$ cat config.mk
export PLATFORM = asap7
export DESIGN_NAME = ex_mem_reg_flat
export DESIGN_NICKNAME = d
export VERILOG_FILES = /design/src/rtl/ex_mem_reg_if.sv /design/src/rtl/ex_mem_reg.sv /design/src/flat_wrapper.sv
export SDC_FILE = /design/constraint.sdc
export NUM_CORES = 1
export LEC_CHECK = 0
export BUFFER_PORTS_ARGS = -buffer_cell BUFx4_ASAP7_75t_R
export CELL_PAD_IN_SITES_DETAIL_PLACEMENT = 1
export CELL_PAD_IN_SITES_GLOBAL_PLACEMENT = 2
export CORE_MARGIN = 1.5
export CORE_UTILIZATION = 32
export CORNER = BC
export CTS_CLUSTER_SIZE = 14
export DETAILED_ROUTE_END_ITERATION = 10
export PLACE_DENSITY = 0.89
export SETUP_SLACK_MARGIN = 10.0
export SYNTH_ARGS = -nofsm -noshare
export SYNTH_HDL_FRONTEND = slang
export SYNTH_SLANG_ARGS = --single-unit
$ cat constraint.sdc
# times in ps, capacitances in fF
create_clock -name i_clk -period 298 [get_ports i_clk]
set_clock_uncertainty 15 [all_clocks]
set_input_delay 29.8 -clock i_clk [delete_from_list [all_inputs] [get_ports i_clk]]
set_output_delay 29.8 -clock i_clk [all_outputs]
set_load 0.5 [all_outputs]
$ cat src/rtl/ex_mem_reg_if.sv
// EX->MEM pipeline register bundle: stage controls, EX-side capture inputs,
// MEM-side registered outputs and the combinational forwarding tap.
interface ex_mem_reg_if;
    logic        i_stall;
    logic        i_flush;
    logic        i_ex_valid;
    logic [31:0] i_ex_pc;
    logic [31:0] i_ex_alu_result;
    logic [31:0] i_ex_rs2_data;
    logic [4:0]  i_ex_rd_addr;
    logic        i_ex_rd_wren;
    logic        i_ex_mem_wren;
    logic        i_ex_mem_rden;
    logic [2:0]  i_ex_funct3;
    logic [1:0]  i_ex_wb_sel;

    logic        o_mem_valid;
    logic [31:0] o_mem_pc;
    logic [31:0] o_mem_alu_result;
    logic [31:0] o_mem_store_data;
    logic [3:0]  o_mem_bmask;
    logic [4:0]  o_mem_rd_addr;
    logic        o_mem_rd_wren;
    logic        o_mem_mem_wren;
    logic        o_mem_mem_rden;
    logic [2:0]  o_mem_funct3;
    logic [1:0]  o_mem_wb_sel;
    logic        o_mem_misaligned;

    logic        o_fwd_en;
    logic [4:0]  o_fwd_rd_addr;
    logic [31:0] o_fwd_data;

    modport slave (
        input  i_stall, i_flush, i_ex_valid, i_ex_pc, i_ex_alu_result, i_ex_rs2_data,
               i_ex_rd_addr, i_ex_rd_wren, i_ex_mem_wren, i_ex_mem_rden, i_ex_funct3, i_ex_wb_sel,
        output o_mem_valid, o_mem_pc, o_mem_alu_result, o_mem_store_data, o_mem_bmask,
               o_mem_rd_addr, o_mem_rd_wren, o_mem_mem_wren, o_mem_mem_rden, o_mem_funct3,
               o_mem_wb_sel, o_mem_misaligned, o_fwd_en, o_fwd_rd_addr, o_fwd_data
    );

    modport master (
        output i_stall, i_flush, i_ex_valid, i_ex_pc, i_ex_alu_result, i_ex_rs2_data,
               i_ex_rd_addr, i_ex_rd_wren, i_ex_mem_wren, i_ex_mem_rden, i_ex_funct3, i_ex_wb_sel,
        input  o_mem_valid, o_mem_pc, o_mem_alu_result, o_mem_store_data, o_mem_bmask,
               o_mem_rd_addr, o_mem_rd_wren, o_mem_mem_wren, o_mem_mem_rden, o_mem_funct3,
               o_mem_wb_sel, o_mem_misaligned, o_fwd_en, o_fwd_rd_addr, o_fwd_data
    );
endinterface

$ cat src/rtl/ex_mem_reg.sv
// EX/MEM pipeline register: captures the EX result, lane-aligns store data,
// flags misaligned accesses and exposes the MEM-stage forwarding tap.
module ex_mem_reg #(
    parameter logic [31:0] PC_RESET = 32'h0000_0000
) (
    input  logic          i_clk,
    input  logic          i_rst_n,
    ex_mem_reg_if.slave   bus
);

    // One-hot access size {word, half, byte}; zero marks an illegal funct3.
    function automatic logic [2:0] access_size(input logic [2:0] funct3);
        logic [2:0] size;
        case (funct3)
            3'b000, 3'b100: size = 3'b001;
            3'b001, 3'b101: size = 3'b010;
            3'b010:         size = 3'b100;
            default:        size = 3'b000;
        endcase
        return size;
    endfunction

    logic [2:0]  size_s;
    logic        access_s;
    logic        align_fault_s;
    logic        misaligned_s;
    logic [31:0] store_data_s;
    logic [3:0]  lane_mask_s;

    logic        valid_r;
    logic [31:0] pc_r;
    logic [31:0] alu_result_r;
    logic [31:0] store_data_r;
    logic [3:0]  bmask_r;
    logic [4:0]  rd_addr_r;
    logic        rd_wren_r;
    logic        mem_wren_r;
    logic        mem_rden_r;
    logic [2:0]  funct3_r;
    logic [1:0]  wb_sel_r;
    logic        misaligned_r;

    // Derive alignment, store-lane replication and byte mask from the EX operands.
    always_comb begin
        size_s        = access_size(bus.i_ex_funct3);
        access_s      = bus.i_ex_valid & (bus.i_ex_mem_wren | bus.i_ex_mem_rden);
        align_fault_s = 1'b0;
        store_data_s  = bus.i_ex_rs2_data;
        lane_mask_s   = 4'b0000;
        case (size_s)
            3'b001: begin
                align_fault_s = 1'b0;
                store_data_s  = {4{bus.i_ex_rs2_data[7:0]}};
                lane_mask_s   = 4'b0001 << bus.i_ex_alu_result[1:0];
            end
            3'b010: begin
                align_fault_s = bus.i_ex_alu_result[0];
                store_data_s  = {2{bus.i_ex_rs2_data[15:0]}};
                lane_mask_s   = 4'b0011 << bus.i_ex_alu_result[1:0];
            end
            3'b100: begin
                align_fault_s = |bus.i_ex_alu_result[1:0];
                store_data_s  = bus.i_ex_rs2_data;
                lane_mask_s   = 4'b1111;
            end
            default: begin
                align_fault_s = 1'b1;
                store_data_s  = bus.i_ex_rs2_data;
                lane_mask_s   = 4'b0000;
            end
        endcase
        misaligned_s = access_s & align_fault_s;
    end

    // Pipeline register: reset > flush > stall(hold) > load.
    always_ff @(posedge i_clk or negedge i_rst_n) begin
        if (!i_rst_n) begin
            valid_r      <= 1'b0;
            pc_r         <= PC_RESET;
            alu_result_r <= 32'h0000_0000;
            store_data_r <= 32'h0000_0000;
            bmask_r      <= 4'b0000;
            rd_addr_r    <= 5'd0;
            rd_wren_r    <= 1'b0;
            mem_wren_r   <= 1'b0;
            mem_rden_r   <= 1'b0;
            funct3_r     <= 3'b000;
            wb_sel_r     <= 2'b00;
            misaligned_r <= 1'b0;
        end else if (bus.i_flush) begin
            valid_r      <= 1'b0;
            pc_r         <= PC_RESET;
            alu_result_r <= 32'h0000_0000;
            store_data_r <= 32'h0000_0000;
            bmask_r      <= 4'b0000;
            rd_addr_r    <= 5'd0;
            rd_wren_r    <= 1'b0;
            mem_wren_r   <= 1'b0;
            mem_rden_r   <= 1'b0;
            funct3_r     <= 3'b000;
            wb_sel_r     <= 2'b00;
            misaligned_r <= 1'b0;
        end else if (!bus.i_stall) begin
            valid_r      <= bus.i_ex_valid;
            pc_r         <= bus.i_ex_pc;
            alu_result_r <= bus.i_ex_alu_result;
            store_data_r <= store_data_s;
            rd_addr_r    <= bus.i_ex_rd_addr;
            funct3_r     <= bus.i_ex_funct3;
            wb_sel_r     <= bus.i_ex_wb_sel;
            misaligned_r <= misaligned_s;
            // A misaligned access is kept valid but stripped of all side effects.
            rd_wren_r    <= bus.i_ex_valid & bus.i_ex_rd_wren & (bus.i_ex_rd_addr != 5'd0) & ~misaligned_s;
            mem_wren_r   <= bus.i_ex_valid & bus.i_ex_mem_wren & ~misaligned_s;
            mem_rden_r   <= bus.i_ex_valid & bus.i_ex_mem_rden & ~misaligned_s;
            bmask_r      <= (bus.i_ex_valid & bus.i_ex_mem_wren & ~misaligned_s) ? lane_mask_s : 4'b0000;
        end
    end

    assign bus.o_mem_valid      = valid_r;
    assign bus.o_mem_pc         = pc_r;
    assign bus.o_mem_alu_result = alu_result_r;
    assign bus.o_mem_store_data = store_data_r;
    assign bus.o_mem_bmask      = bmask_r;
    assign bus.o_mem_rd_addr    = rd_addr_r;
    assign bus.o_mem_rd_wren    = rd_wren_r;
    assign bus.o_mem_mem_wren   = mem_wren_r;
    assign bus.o_mem_mem_rden   = mem_rden_r;
    assign bus.o_mem_funct3     = funct3_r;
    assign bus.o_mem_wb_sel     = wb_sel_r;
    assign bus.o_mem_misaligned = misaligned_r;

    // Loads cannot forward from MEM: their data is not available until WB.
    assign bus.o_fwd_en      = valid_r & rd_wren_r & ~mem_rden_r;
    assign bus.o_fwd_rd_addr = rd_addr_r;
    assign bus.o_fwd_data    = alu_result_r;

endmodule

$ cat src/flat_wrapper.sv
// flat-port wrapper written by rule: the top's interface ports become plain ports
module ex_mem_reg_flat 
#(
    parameter logic [31:0] PC_RESET = 32'h0000_0000
)
  (i_clk, i_rst_n, bus_i_stall, bus_i_flush, bus_i_ex_valid, bus_i_ex_pc, bus_i_ex_alu_result, bus_i_ex_rs2_data, bus_i_ex_rd_addr, bus_i_ex_rd_wren, bus_i_ex_mem_wren, bus_i_ex_mem_rden, bus_i_ex_funct3, bus_i_ex_wb_sel, bus_o_mem_valid, bus_o_mem_pc, bus_o_mem_alu_result, bus_o_mem_store_data, bus_o_mem_bmask, bus_o_mem_rd_addr, bus_o_mem_rd_wren, bus_o_mem_mem_wren, bus_o_mem_mem_rden, bus_o_mem_funct3, bus_o_mem_wb_sel, bus_o_mem_misaligned, bus_o_fwd_en, bus_o_fwd_rd_addr, bus_o_fwd_data);
  ex_mem_reg_if bus_i ();
  input  logic i_clk;
  input  logic i_rst_n;
  input wire logic [$bits(bus_i.i_stall)-1:0] bus_i_stall;
  input wire logic [$bits(bus_i.i_flush)-1:0] bus_i_flush;
  input wire logic [$bits(bus_i.i_ex_valid)-1:0] bus_i_ex_valid;
  input wire logic [$bits(bus_i.i_ex_pc)-1:0] bus_i_ex_pc;
  input wire logic [$bits(bus_i.i_ex_alu_result)-1:0] bus_i_ex_alu_result;
  input wire logic [$bits(bus_i.i_ex_rs2_data)-1:0] bus_i_ex_rs2_data;
  input wire logic [$bits(bus_i.i_ex_rd_addr)-1:0] bus_i_ex_rd_addr;
  input wire logic [$bits(bus_i.i_ex_rd_wren)-1:0] bus_i_ex_rd_wren;
  input wire logic [$bits(bus_i.i_ex_mem_wren)-1:0] bus_i_ex_mem_wren;
  input wire logic [$bits(bus_i.i_ex_mem_rden)-1:0] bus_i_ex_mem_rden;
  input wire logic [$bits(bus_i.i_ex_funct3)-1:0] bus_i_ex_funct3;
  input wire logic [$bits(bus_i.i_ex_wb_sel)-1:0] bus_i_ex_wb_sel;
  output wire logic [$bits(bus_i.o_mem_valid)-1:0] bus_o_mem_valid;
  output wire logic [$bits(bus_i.o_mem_pc)-1:0] bus_o_mem_pc;
  output wire logic [$bits(bus_i.o_mem_alu_result)-1:0] bus_o_mem_alu_result;
  output wire logic [$bits(bus_i.o_mem_store_data)-1:0] bus_o_mem_store_data;
  output wire logic [$bits(bus_i.o_mem_bmask)-1:0] bus_o_mem_bmask;
  output wire logic [$bits(bus_i.o_mem_rd_addr)-1:0] bus_o_mem_rd_addr;
  output wire logic [$bits(bus_i.o_mem_rd_wren)-1:0] bus_o_mem_rd_wren;
  output wire logic [$bits(bus_i.o_mem_mem_wren)-1:0] bus_o_mem_mem_wren;
  output wire logic [$bits(bus_i.o_mem_mem_rden)-1:0] bus_o_mem_mem_rden;
  output wire logic [$bits(bus_i.o_mem_funct3)-1:0] bus_o_mem_funct3;
  output wire logic [$bits(bus_i.o_mem_wb_sel)-1:0] bus_o_mem_wb_sel;
  output wire logic [$bits(bus_i.o_mem_misaligned)-1:0] bus_o_mem_misaligned;
  output wire logic [$bits(bus_i.o_fwd_en)-1:0] bus_o_fwd_en;
  output wire logic [$bits(bus_i.o_fwd_rd_addr)-1:0] bus_o_fwd_rd_addr;
  output wire logic [$bits(bus_i.o_fwd_data)-1:0] bus_o_fwd_data;
  assign bus_i.i_stall = bus_i_stall;
  assign bus_i.i_flush = bus_i_flush;
  assign bus_i.i_ex_valid = bus_i_ex_valid;
  assign bus_i.i_ex_pc = bus_i_ex_pc;
  assign bus_i.i_ex_alu_result = bus_i_ex_alu_result;
  assign bus_i.i_ex_rs2_data = bus_i_ex_rs2_data;
  assign bus_i.i_ex_rd_addr = bus_i_ex_rd_addr;
  assign bus_i.i_ex_rd_wren = bus_i_ex_rd_wren;
  assign bus_i.i_ex_mem_wren = bus_i_ex_mem_wren;
  assign bus_i.i_ex_mem_rden = bus_i_ex_mem_rden;
  assign bus_i.i_ex_funct3 = bus_i_ex_funct3;
  assign bus_i.i_ex_wb_sel = bus_i_ex_wb_sel;
  assign bus_o_mem_valid = bus_i.o_mem_valid;
  assign bus_o_mem_pc = bus_i.o_mem_pc;
  assign bus_o_mem_alu_result = bus_i.o_mem_alu_result;
  assign bus_o_mem_store_data = bus_i.o_mem_store_data;
  assign bus_o_mem_bmask = bus_i.o_mem_bmask;
  assign bus_o_mem_rd_addr = bus_i.o_mem_rd_addr;
  assign bus_o_mem_rd_wren = bus_i.o_mem_rd_wren;
  assign bus_o_mem_mem_wren = bus_i.o_mem_mem_wren;
  assign bus_o_mem_mem_rden = bus_i.o_mem_mem_rden;
  assign bus_o_mem_funct3 = bus_i.o_mem_funct3;
  assign bus_o_mem_wb_sel = bus_i.o_mem_wb_sel;
  assign bus_o_mem_misaligned = bus_i.o_mem_misaligned;
  assign bus_o_fwd_en = bus_i.o_fwd_en;
  assign bus_o_fwd_rd_addr = bus_i.o_fwd_rd_addr;
  assign bus_o_fwd_data = bus_i.o_fwd_data;
  ex_mem_reg #(.PC_RESET(PC_RESET)) u_core (.i_clk(i_clk), .i_rst_n(i_rst_n), .bus(bus_i));
endmodule
# Word level (Yosys, flattened, before mapping)
# Cells that the tools add are included.
# totals
regBits,115
inputBits,114
elab_cells,70
out_inout_bits,153
# classes
n_bitwise,14
reduce_logical,5
n_eq_ne,8
n_shift,2
n_mux,29
# ops
operator,count
$mux W32,6
$pmux W32 S2,1
$mux W4,3
$pmux W4 S3,1
$and A1 B1 Y1,11
$mux W1,10
$mux W5,2
$eq A3 B3 Y1 const B,3
$pmux W3 S3,1
$eq A3 B1 Y1 const B,2
$eq A3 B2 Y1 const B,2
$mux W3,2
$reduce_or A2 Y1,3
$reduce_bool A5 Y1,1
$mux W2,2
$shl A1 B2 Y4 const A,1
$shl A2 B2 Y4 const A,1
$logic_not A3 Y1,1
$pmux W1 S3,1
$ne A2 B1 Y1 const B,1
$not A1 Y1,2
$or A1 B1 Y1,1

# Depth between registers and ports, before layout
# Gate-level depths: netlist of run 1.
# depth
depth_word,11
ltp_mapped,5
mapped_depth_nobuf,4

# Worst setup path before layout of run 1
# Ideal clock, no wire load.
# synth_path
path_type,input-to-reg
from,input port bus_i_ex_alu_result[1]
to,register u_core.bmask_r[0] (netlist: u_core.bus.o_mem_bmask[0])
required_time_ps,268.2
arrival_ps,120.5
path_buffers,0
setup_slack_ps,147.7
stages,4
setup_time_ps,14.8
path_cell_list,OR4x1 > OAI21x1 > AND4x2 > AO32x2
# synth_via
elab_chain_cells,8
word_cells_on_any_way,11
classes_between,shift (2); mux (5); bitwise (3); reduce/logical (1)
# synth_lines
item,line,source
from (decl),flat_wrapper.sv:14,input wire logic [$bits(bus_i.i_ex_alu_result)-1:0] bus_i_ex_alu_result;
$reduce_or A2 Y1,ex_mem_reg.sv:62,align_fault_s = |bus.i_ex_alu_result[1:0];
$pmux W1 S3,ex_mem_reg.sv:50,case (size_s)
$and A1 B1 Y1,ex_mem_reg.sv:72,misaligned_s = access_s & align_fault_s;
$not A1 Y1,ex_mem_reg.sv:116,bmask_r <= (bus.i_ex_valid & bus.i_ex_mem_wren & ~misaligned_s) ? lane_mask_s : 4'b0000;
$and A1 B1 Y1,ex_mem_reg.sv:116,
$mux W4 *,ex_mem_reg.sv:116,
$mux W4 *,ex_mem_reg.sv:103,end else if (!bus.i_stall) begin
$mux W4 *,ex_mem_reg.sv:90,end else if (bus.i_flush) begin
to (signal assigned),ex_mem_reg.sv:116,
to (decl),ex_mem_reg.sv:34,logic [3:0] bmask_r;
# Every way passes the cells marked *; elsewhere a longest branch is shown, timed or not. The select of a mux whose other input is x is not followed.
# A chain may end at the register's enable or synchronous reset.

# Worst setup path after layout of run 1
# layout_path
from,register u_core.rd_wren_r (netlist: u_core.bus.o_mem_rd_wren)
to,output port bus_o_fwd_en
# layout_via
elab_chain_cells,2
# layout_lines
item,line,source
from (decl),ex_mem_reg.sv:36,logic rd_wren_r;
from (signal assigned),ex_mem_reg.sv:113,rd_wren_r <= bus.i_ex_valid & bus.i_ex_rd_wren & (bus.i_ex_rd_addr != 5'd0) & ~misaligned_s;
$and A1 B1 Y1 (2 in a row),ex_mem_reg.sv:134,assign bus.o_fwd_en = valid_r & rd_wren_r & ~mem_rden_r;
to (decl),flat_wrapper.sv:34,output wire logic [$bits(bus_i.o_fwd_en)-1:0] bus_o_fwd_en;
# Every way passes these cells.

==> results of run 1 <==
## cell usage in the layout, fill, tap and decap left out, types with 4 or more instances in the layout
| cell type | synthesis | final |
|---|---|---|
| AO32x1 | 8 | 8 |
| NOR2x1 | 10 | 10 |
| INVx1 | 121 | 120 |
| AND2x2 | 184 | 184 |
| DFFASRHQNx1 | 115 | 115 |
| AO32x2 | 4 | 4 |
| AO22x1 | 10 | 10 |
| OA21x2 | 10 | 10 |
| BUFx10 | 0 | 16 |
| BUFx2 | 68 | 205 |
| OR2x2 | 16 | 16 |
| INVx5 | 0 | 4 |
| BUFx3 | 6 | 8 |
| BUFx4 | 0 | 267 |
| AO21x1 | 112 | 112 |
| OA211x2 | 8 | 8 |
| NAND2x1 | 8 | 8 |
| TIEHIx1 | 1 | 115 |
## tightest hold or removal path, delay by kind of cell
family	cells	cell delay, ps
buffers and inverters	2	28
AOI/OAI and AO/OA	2	23
and+or+nand+nor	1	11
## timing repair
action / CTS / global route
hold endpoints to repair: 176 / 3
resized for setup: 0 / 0
endpoints found under the setup margin: 0 / 0
setup buffers: 0 / 0
hold buffers: 201 / 3
## sequential cells by signal, summed over array words and instances (netlist names), 2 cells and up
name / flops
u_core.bus.o_mem_funct3: 3
u_core.bus.o_mem_pc: 32
u_core.bus.o_mem_store_data: 32
u_core.bus.o_mem_wb_sel: 2
u_core.bus.o_mem_bmask: 4
u_core.bus.o_fwd_data: 32
u_core.bus.o_fwd_rd_addr: 5
## kinds of logic after synthesis
| group | after synthesis |
|---|---|
| other | 1 |
| and+or+nand+nor | 227 |
| DFF | 115 |
| buffers and inverters | 199 |
| AOI/OAI and AO/OA | 154 |
## routing by layer
metal | wire (um) | global-route usage [%] | vias to the layer above
M1 | - | - | 3063
M2 | 1124 | 20.14 | 4359
M3 | 1331 | 17.62 | 578
M4 | 412 | 5.054 | 117
M5 | 118 | 2.424 | 2
M6 | 1 | 0 | 0
M7 | 0 | 0 | -
## cell type report
| type | instances | area (um2) | area share, % |
|---|---|---|---|
| clock buffers | 21 | 4.082 | 2.913 |
| clock inverters | 10 | 0.8894 | 0.6346 |
| inverters | 122 | 5.365 | 3.828 |
| multi-input cells | 381 | 34.77 | 24.81 |
| flip-flops and latches | 115 | 43.59 | 31.10 |
| well taps | 122 | 3.558 | 2.538 |
| tie cells | 115 | 5.030 | 3.589 |
| repair buffers | 479 | 42.87 | 30.58 |
## stage by stage
step	util [%]	power, W	area, um2	setup WS, ps
2_1_floorplan	-	0.0006201	94.64	147.7
3_3_place_gp	43.78	0.0007701	120.3	90.51
3_5_place_dp	43.78	0.0007721	120.3	90.53
4_1_cts	50.92	0.001506	139.9	101.0
5_1_grt	51.00	0.001549	140.2	96.32
6_report	51.00	0.001500	140.2	102.4
## report_power, final
| part | total, W | leakage (nW) | switching, W | internal, W |
|---|---|---|---|---|
| logic | 0.000397 | 60.9 | 0.000155 | 0.000242 |
| clock network | 0.000674 | 4.53 | 0.000274 | 0.000401 |
| registers | 0.000428 | 12.2 | 0.0000123 | 0.000416 |
## worst max path at each step
stage	to	slack, ps
after floorplan	u_core.bus.o_mem_bmask[0]$_DFFE_PN0P_	148
after global placement	u_core.bus.o_mem_funct3[2]$_DFFE_PN0P_	91
after detailed placement	u_core.bus.o_mem_funct3[2]$_DFFE_PN0P_	91
after CTS	bus_o_fwd_en	101
after global routing	bus_o_fwd_en	96
final	bus_o_fwd_en	102
==> impl_results.md, run 1 <==
- R2r setup slk: 175 ps
- Peak supply drop: 3.940 mV
- Pwr Density: 10700 nW/um2
- Commonest cells in the synthesized netlist: 184 x AND2x2, 121 x INVx1, 115 x DFFASRHQNx1
- Vias in the first global route: 8049
- Final Hold Fails: 0
- DIE HEIGHT: 19.74 um
- Area grow syn2layout: 56.34%
- Antenna cells: 0
- Drt total wl: 2.988 mm
- Relative slew margins: 50.41%
- Status: finished, final reports clean
- Setup violators final: 0
- Top-count cell post-synth: AND2x2
- Buf+Inv Stages, Crit Path: 2
- Post-synthesis compound-gate area fraction: 16.46%
- FILL cells: 2011
- Min-delay src: bus_i_ex_rd_wren
- Post-synthesis xor/xnor area fraction: 0%
- Ports: 267
- Delay-heaviest family, CP: flip-flops
- Vias per Instance: 5.948
- Worst Path Arrival: 151 ps
- HP Class: in2reg
- Cells after DPL: 1130
- WP depth: 3
- Slew @ Worst Pin: 158.7 ps
- Initial Utilization: 32.62%
- Seq/Total Area, Yosys: 48.63%
- Flops & latches, synth: 115
- Post-Syn Area per Cell: 0.1288 um2
- Combinational family with the most area after synthesis: simple AND/OR/NAND/NOR gates
- Critical path required time: 253 ps
- Yosys top cell by area: DFFASRHQNx1
- Adder and majority gate portion of the synthesized area: 0%
- GRT Total Usage: 9.187%
- DR vias: 8119
- R2r startpoint: u_core.bus.o_fwd_data[24]$_DFFE_PN0P_
- First-pass GRT wire length: 4.479 mm
- Wirelength per Cell: 2.189 um
- Setup TNS: 0 ps
- Async SR Flop Fraction: 100.0%
- H-tree depth: 4
- Routability congestion estimate from global placement: 0.5335
- Fin crit period: 195.6 ps
- Iteration count of the initial detailed-routing pass: 3
- Tcrit/Tclk final: 65.63%
- CTS root buf: BUFx4
- CTS tree: built
- Synth warn: 1
- Synth Cell Area: 89.65 um2
- CP Launch Type: register
- Final ANT Viol Nets: 0
- Fin cells: 1365
- Drc violations: 0
- Critical Path Slowest Stage Cell: DFFASRHQNx1
- Critical Path Max Stage Delay: 39 ps
- # Max-Cap Violations: 0
- Synth Flop Type: DFFASRHQNx1
- Num rows: 61
- CP Cell Sequence: INVx1 -> AND3x1 -> BUFx4
- WHS Endpoint: u_core.bus.o_mem_rd_wren$_DFFE_PN0P_
- Total congestion overflow: 0
- Clock-pin slew on the worst setup and hold paths: 12 ps
- RR Endpoint: u_core.bus.o_fwd_data[24]$_DFFE_PN0P_
- Nets: 1345
- Classification of the worst setup path: reg2out
- Crit end category: primary output
- # port buffers: 266
- RSZ-0062 raised after global routing: false
- Synth top area cells: DFFASRHQNx1 49%, AND2x2 18%, AO21x1 11%, INVx1 5.9%, BUFx2 5.5%
- Fraction of the mapped netlist area in simple logic gates: 22.33%
- Largest net degree at the start of global routing: 52
- Fmax achieved: 5113 MHz
- Synth cell types: 26
- Pleak: 77.62 nW
- CP max FO: 3
- Clock buffer depth: 2
- DRT iter0 DRCs: 132
- Crit path launch: u_core.bus.o_mem_rd_wren$_DFFE_PN0P_
- Die area: 389.6 um2
- Synth Instances: 696
- Hold Path Depth: 5
- Num CTS Buffers: 17
- Core area: 274.8 um2
- Worst-Skew Late Latency: 61 ps
- DP HPWL: 1.989 mm
- Worst hold slack: 3.559 ps
- Layout cell share with drive strength beyond 1: 59.21%
- Die Wd: 19.74 um
- Fin. max-slew vios: 0
- Sink Count: 115
- Yosys top cell area share: 48.63%
- Reg2reg path depth: 4
Note: power is estimated with default switching activity, not from simulation.
==> inputs of run 2 (changes only) <==
- ABC_AREA: unset -> 1
- CORE_UTILIZATION: 32 -> 31
- PLACE_DENSITY: 0.89 -> 0.86
- clock period: 298 -> 190 ps (I/O delays scaled with it)
==> impl_results.md, run 2 <==
- Pwr Density: 16020 nW/um2 (+50%)
- Fin. max-slew vios: 0 (unchanged)
- Initial Utilization: 31.54% (-1.1 points)
- Antenna cells: 0 (unchanged)
- CTS root buf: BUFx4
- # port buffers: 266 (unchanged)
- CTS tree: built
- Delay-heaviest family, CP: flip-flops
- Fmax achieved: 5552 MHz
- WL M4: 320 um (-22%)
- CP Launch Type: register
- Classification of the worst setup path: reg2out
- Synth cell types: 24 (-7.7%)
- Final ANT Viol Nets: 0 (unchanged)
- Status: finished, final reports clean
- Ports: 267 (unchanged)
- Most common cell after layout, fill and taps aside: BUFx2
- CP Cell Sequence: INVx1 -> AND3x1 -> BUFx4f
- Fin cells: 1452 (+6.4%)
- Yosys top cell by area: DFFASRHQNx1
- Clock-pin slew on the worst setup and hold paths: 11 ps (about the same)
- Top-count cell post-synth: INVx1
- Clock buffer depth: 2 (unchanged)
- R2r setup slk: 55 ps (-120 ps)
- Setup violators final: 0 (unchanged)
- Crit end category: primary output
- Register Area: 43.59 um2 (unchanged)
- Cells after DPL: 999 (-12%)
- Tcrit/Tclk final: 94.80%
- Worst-Skew Late Latency: 60 ps (about the same)
- Total congestion overflow: 0 (unchanged)
- Routability congestion estimate from global placement: 0.5296 (-0.73%)
- Worst Path Arrival: 146 ps (-5 ps)
- Vias in the first global route: 7294 (-9.4%)
- Pleak: 76.47 nW (-1.5%)
- M3 WL: 1.744 mm (+31%)
- Wirelength per Cell: 2.289 um (+4.6%)
- Seq/Total Area, Yosys: 53.74% (+5.1 points)
- Synth Flop Type: DFFASRHQNx1
- Die area: 367.7 um2 (-5.6%)
- Critical Path Slowest Stage Cell: DFFASRHQNx1
- Iteration count of the initial detailed-routing pass: 4 (+1)
- Worst hold slack: 1.869 ps (-1.690 ps)
- Drt total wl: 3.324 mm (+11%)
- Async SR Flop Fraction: 100.0% (unchanged)
- Slew @ Worst Pin: 159.4 ps (+0.7059 ps)
- Commonest cells in the synthesized netlist: 135 x INVx1, 115 x DFFASRHQNx1, 82 x AO22x1
- Sink Count: 115 (unchanged)
- CP max FO: 2 (-1)
- Most frequent cells in the layout: 418 x BUFx2, 264 x BUFx4, 134 x INVx1
- Post-Syn Area per Cell: 0.1472 um2 (+14%)
- DRT iter0 DRCs: 152 (+15%)
- GRT Total Usage: 8.927% (-0.26 points)
- Num CTS Buffers: 17 (unchanged)
- Flops & latches, synth: 115 (unchanged)
- Largest net degree at the start of global routing: 48 (-7.7%)
- Drc violations: 0 (unchanged)
- Critical Path Max Stage Delay: 40 ps (about the same)
- DIE HEIGHT: 19.18 um (-2.8%)
- Area of the multi-input gates: 25.76 um2 (-26%)
- DR vias: 8370 (+3.1%)
- Final Hold Fails: 0 (unchanged)
- Buf+Inv Stages, Crit Path: 2 (unchanged)
- # Max-Cap Violations: 0 (unchanged)
- Wl on M2: 1.117 mm (-0.62%)
- RSZ-0062 raised after global routing: true
- Nets: 1435 (+6.7%)
- H-tree depth: 4 (unchanged)
- Peak supply drop: 7.108 mV (+80%)
- Synth warn: 1 (unchanged)
- Synth Cell Area: 81.12 um2 (-9.5%)
- Critical path required time: 156 ps (-97 ps)
- Die Wd: 19.18 um (-2.8%)
- Setup TNS: 0 ps (unchanged)
- Area grow syn2layout: 83.43%
- HP Class: in2reg
- FILL cells: 1960 (-2.5%)
- Yosys top cell area share: 53.74% (+5.1 points)
- Total power: 0.002384 W (+59%)
- Num rows: 59 (-3.3%)
- Synth Instances: 551 (-21%)
- Fin crit period: 180.1 ps
- Vias per Instance: 5.764 (-3.1%)
- Layout cell share with drive strength beyond 1: 57.65% (-1.6 points)
- DP HPWL: 1.891 mm (-4.9%)
- Synth top area cells: DFFASRHQNx1 54%, AO22x1 13%, INVx1 7.3%, BUFx2 4.5%, NAND2x1 3.8%
- Relative slew margins: 50.19% (-0.22 points)
- First-pass GRT wire length: 4.138 mm (-7.6%)
- Core area: 257.2 um2 (-6.4%)
run 2: changes by cell type after synthesis, moves of 10 or more:
cell     before  now
AO22x1       10   82
BUFx2        68   50
OA21x2       10    0
NAND2x1       8   35
OR2x2        16    2
AND2x2      184   16
AOI21x1       0   12
OAI21x1       2   25
INVx1       121  135
AO21x1      112   18
run 2: layout make-up:
cell class	count	area share, %
repair buffers	702	40.17
clock inverters	11	0.6173
tie cells	115	3.380
clock buffers	21	2.704
inverters	140	4.203
well taps	118	2.312
multi-input cells	230	17.31
flip-flops and latches	115	29.30
run 2: final timing paths:
path,end,cells past startpoint,start
min in group asynchronous,u_core.bus.o_mem_pc[9]$_DFFE_PN0P_,6,i_rst_n
setup / recovery,bus_o_fwd_en,3,u_core.bus.o_mem_valid$_DFFE_PN0P_
hold reg to reg,u_core.bus.o_mem_mem_wren$_DFFE_PN0P_,1,u_core.bus.o_mem_mem_wren$_DFFE_PN0P_
setup reg to reg,u_core.bus.o_mem_rd_wren$_DFFE_PN0P_,6,u_core.bus.o_mem_rd_wren$_DFFE_PN0P_
max in group asynchronous,u_core.bus.o_fwd_data[19]$_DFFE_PN0P_,6,i_rst_n
hold / removal,u_core.bus.o_mem_store_data[14]$_DFFE_PN0P_,6,bus_i_ex_rs2_data[14]
run 2: cells by family after synthesis:
| family | share of synthesized area [%] |
|---|---|
| other | 0.05392 |
| buffers and inverters | 14.52 |
| AO/OA/AOI/OAI | 21.85 |
| AND/OR/NAND/NOR | 9.831 |
| flip-flops | 53.74 |
run 2: power breakdown:
group          total [W]  switching [W]  internal [W]
Clock            0.00105       0.000430      0.000619
Sequential      0.000676      0.0000204      0.000656
Combinational   0.000659       0.000267      0.000392
run 2: layer usage:
layer	global-route usage [%]	part of all wire, %
M5	2.621	4.2
M2	18.63	34
M7	0	0
M4	4.565	9.6
M6	0	0
M3	17.98	52
run 2: worst reg2reg max path, delay by kind of cell (launching register included):
kind                   cells  stage delay, ps
and+or+nand+nor            1               8
DFF                        1              43
buffers and inverters      4              50
AOI/OAI and AO/OA          1               7
run 2: metrics by stage:
step	setup slack [ps]	util (%)	area, um2
after CTS	11.15	51.91	133.5
after global placement	27.10	43.95	113.1
after global routing	1.417	57.85	148.8
after floorplan	56.10	-	86.11
final	9.886	57.85	148.8
after detailed placement	25.02	43.95	113.1
run 2: what timing repair did:
action,in CTS,in global routing
setup endpoints to repair,1,3
setup buffers,3,1
hold buffers,209,208
hold endpoints to repair,204,114
pin swaps,0,0
gates resized for setup,2,2
==> inputs of run 3 (changes only) <==
- CORE_ASPECT_RATIO: unset -> 1.2
- CTS_CLUSTER_SIZE: 14 -> unset
==> impl_results.md, run 3 (synthesized netlist as in run 2, its figures left out) <==
- Setup TNS: 0 ps (unchanged)
- Vias per Instance: 5.893 (+2.2%)
- Initial Utilization: 31.36% (-0.18 points)
- Num CTS Buffers: 17 (unchanged)
- Final Hold Fails: 0 (unchanged)
- CTS tree: built
- Pleak: 76.30 nW (-0.23%)
- Drt total wl: 3.445 mm (+3.6%)
- Most common cell after layout, fill and taps aside: BUFx2
- Fin. max-slew vios: 0 (unchanged)
- RSZ-0062 raised after global routing: true
- Routability congestion estimate from global placement: 0.5377 (+1.5%)
- Total congestion overflow: 0 (unchanged)
- DR vias: 8574 (+2.4%)
- Worst setup margin: 9.279 ps (-0.6074 ps)
- CP max FO: 2 (unchanged)
- Cells after DPL: 1006 (+0.70%)
- Largest net degree at the start of global routing: 57 (+19%)
- Pwr Density: 16640 nW/um2 (+3.9%)
- DRT iter0 DRCs: 142 (-6.6%)
- Area grow syn2layout: 83.45% (about the same)
- Nets: 1426 (-0.63%)
- H-tree depth: 4 (unchanged)
- GRT Total Usage: 9.244% (+0.32 points)
- CP Launch Type: register
- Die Wd: 17.77 um (-7.3%)
- Worst-Skew Late Latency: 61 ps (about the same)
- Fin cells: 1455 (+0.21%)
- Worst Path Arrival: 147 ps (about the same)
- Crit end category: primary output
- Slew @ Worst Pin: 94.51 ps (-64.89 ps)
- Iteration count of the initial detailed-routing pass: 4 (unchanged)
- Setup violators final: 0 (unchanged)
- Antenna cells: 0 (unchanged)
- Clock-pin slew on the worst setup and hold paths: 11 ps (about the same)
- DIE HEIGHT: 20.72 um (+8.1%)
- Layout cell share with drive strength beyond 1: 57.51% (-0.14 points)
- Peak supply drop: 5.820 mV (-18%)
- Classification of the worst setup path: reg2out
- Tcrit/Tclk final: 95.12% (+0.32 points)
- # port buffers: 266 (unchanged)
- Final ANT Viol Nets: 0 (unchanged)
- Relative slew margins: 70.47% (+20 points)
- Vias in the first global route: 7163 (-1.8%)
- DP HPWL: 1.823 mm (-3.6%)
- Fmax achieved: 5533 MHz (-0.34%)
- Die area: 368.1 um2 (+0.11%)
- Critical path required time: 156 ps (about the same)
- Placed inst area: 112.9 um2 (-0.13%)
- # Max-Cap Violations: 0 (unchanged)
- Status: finished, final reports clean
- Fin crit period: 180.7 ps (+0.6073 ps)
- HP Class: in2reg
- First-pass GRT wire length: 4.256 mm (+2.9%)
- Final instance area: 148.8 um2 (about the same)
- Sink Count: 115 (unchanged)
- Wirelength per Cell: 2.368 um (+3.4%)
- CTS root buf: BUFx4
- Num rows: 65 (+10%)
- Most frequent cells in the layout: 417 x BUFx2, 264 x BUFx4, 132 x INVx1
- Core area: 258.7 um2 (+0.59%)
- Clock buffer depth: 2 (unchanged)
- Ports: 267 (unchanged)
- Drc violations: 0 (unchanged)
- Pre-CTS WS: 20.50 ps (-4.521 ps)
## run 3: changes by cell type in the layout (fill, tap and decap cells not counted), sizes merged
cell  change
INV       -5
BUF       -4
## run 3: worst max-delay path: stages, from the launching register on
cell	delay, ps
DFFASRHQNx1	43
INVx2	10
AND3x1	19
BUFx4f	13
## run 3: cell type report
class	count	area, um2
inverters	140	6.284
tie cells	115	5.030
multi-input cells	230	25.76
clock buffers	26	4.928
clock inverters	6	0.4520
repair buffers	693	58.98
fillers	1995	109.9
well taps	130	3.791
flip-flops and latches	115	43.59
## run 3: repair_timing
item | 4_1_cts | 5_1_grt
hold buffers | 210 | 204
hold endpoints to repair | 230 | 114
cloned | 0 | 0
pin swaps | 0 | 0
resized for setup | 3 | 3
setup buffers | 2 | 1
setup endpoints to repair | 1 | 4
## run 3: report_power, final
part,internal [W],leakage (nW),switching (W)
sequential,0.000656,12.2,0.0000218
clock,0.000731,4.94,0.000408
combinational,0.000389,59.2,0.000270
## run 3: final timing paths
check / cells after the start / from / endpoint / slack, ps
min reg2reg: 1 / u_core.bus.o_mem_mem_wren$_DFFE_PN0P_ / u_core.bus.o_mem_mem_wren$_DFFE_PN0P_ / 24
max: 3 / u_core.bus.o_mem_rd_wren$_DFFE_PN0P_ / bus_o_fwd_en / 9
max in group asynchronous: 6 / i_rst_n / u_core.bus.o_fwd_data[17]$_DFFE_PN0P_ / 82
min: 6 / bus_i_ex_rs2_data[13] / u_core.bus.o_mem_store_data[13]$_DFFE_PN0P_ / 2
min in group asynchronous: 5 / i_rst_n / u_core.bus.o_mem_pc[12]$_DFFE_PN0P_ / 3
max reg2reg: 6 / u_core.bus.o_mem_rd_wren$_DFFE_PN0P_ / u_core.bus.o_mem_rd_wren$_DFFE_PN0P_ / 53
## run 3: layer usage
| layer | share of wire, % | routed length (um) | global-route usage, % |
|---|---|---|---|
| M4 | 8.4 | 290 | 3.634 |
| M5 | 5.7 | 195 | 3.558 |
| M6 | 0 | 0 | 0 |
| M3 | 54 | 1865 | 19.49 |
| M2 | 32 | 1094 | 18.37 |
| M7 | 0 | 0 | 0 |
## run 3: through the flow
stage / hold slack (ps) / power [W] / utilization, %
2_1_floorplan: -12.90 / 0.0008948 / -
3_3_place_gp: 12.35 / 0.001130 / 43.64
3_5_place_dp: 12.48 / 0.001133 / 43.64
4_1_cts: -39.64 / 0.002362 / 51.72
5_1_grt: 0.1015 / 0.002540 / 57.52
6_report: 1.940 / 0.002476 / 57.52
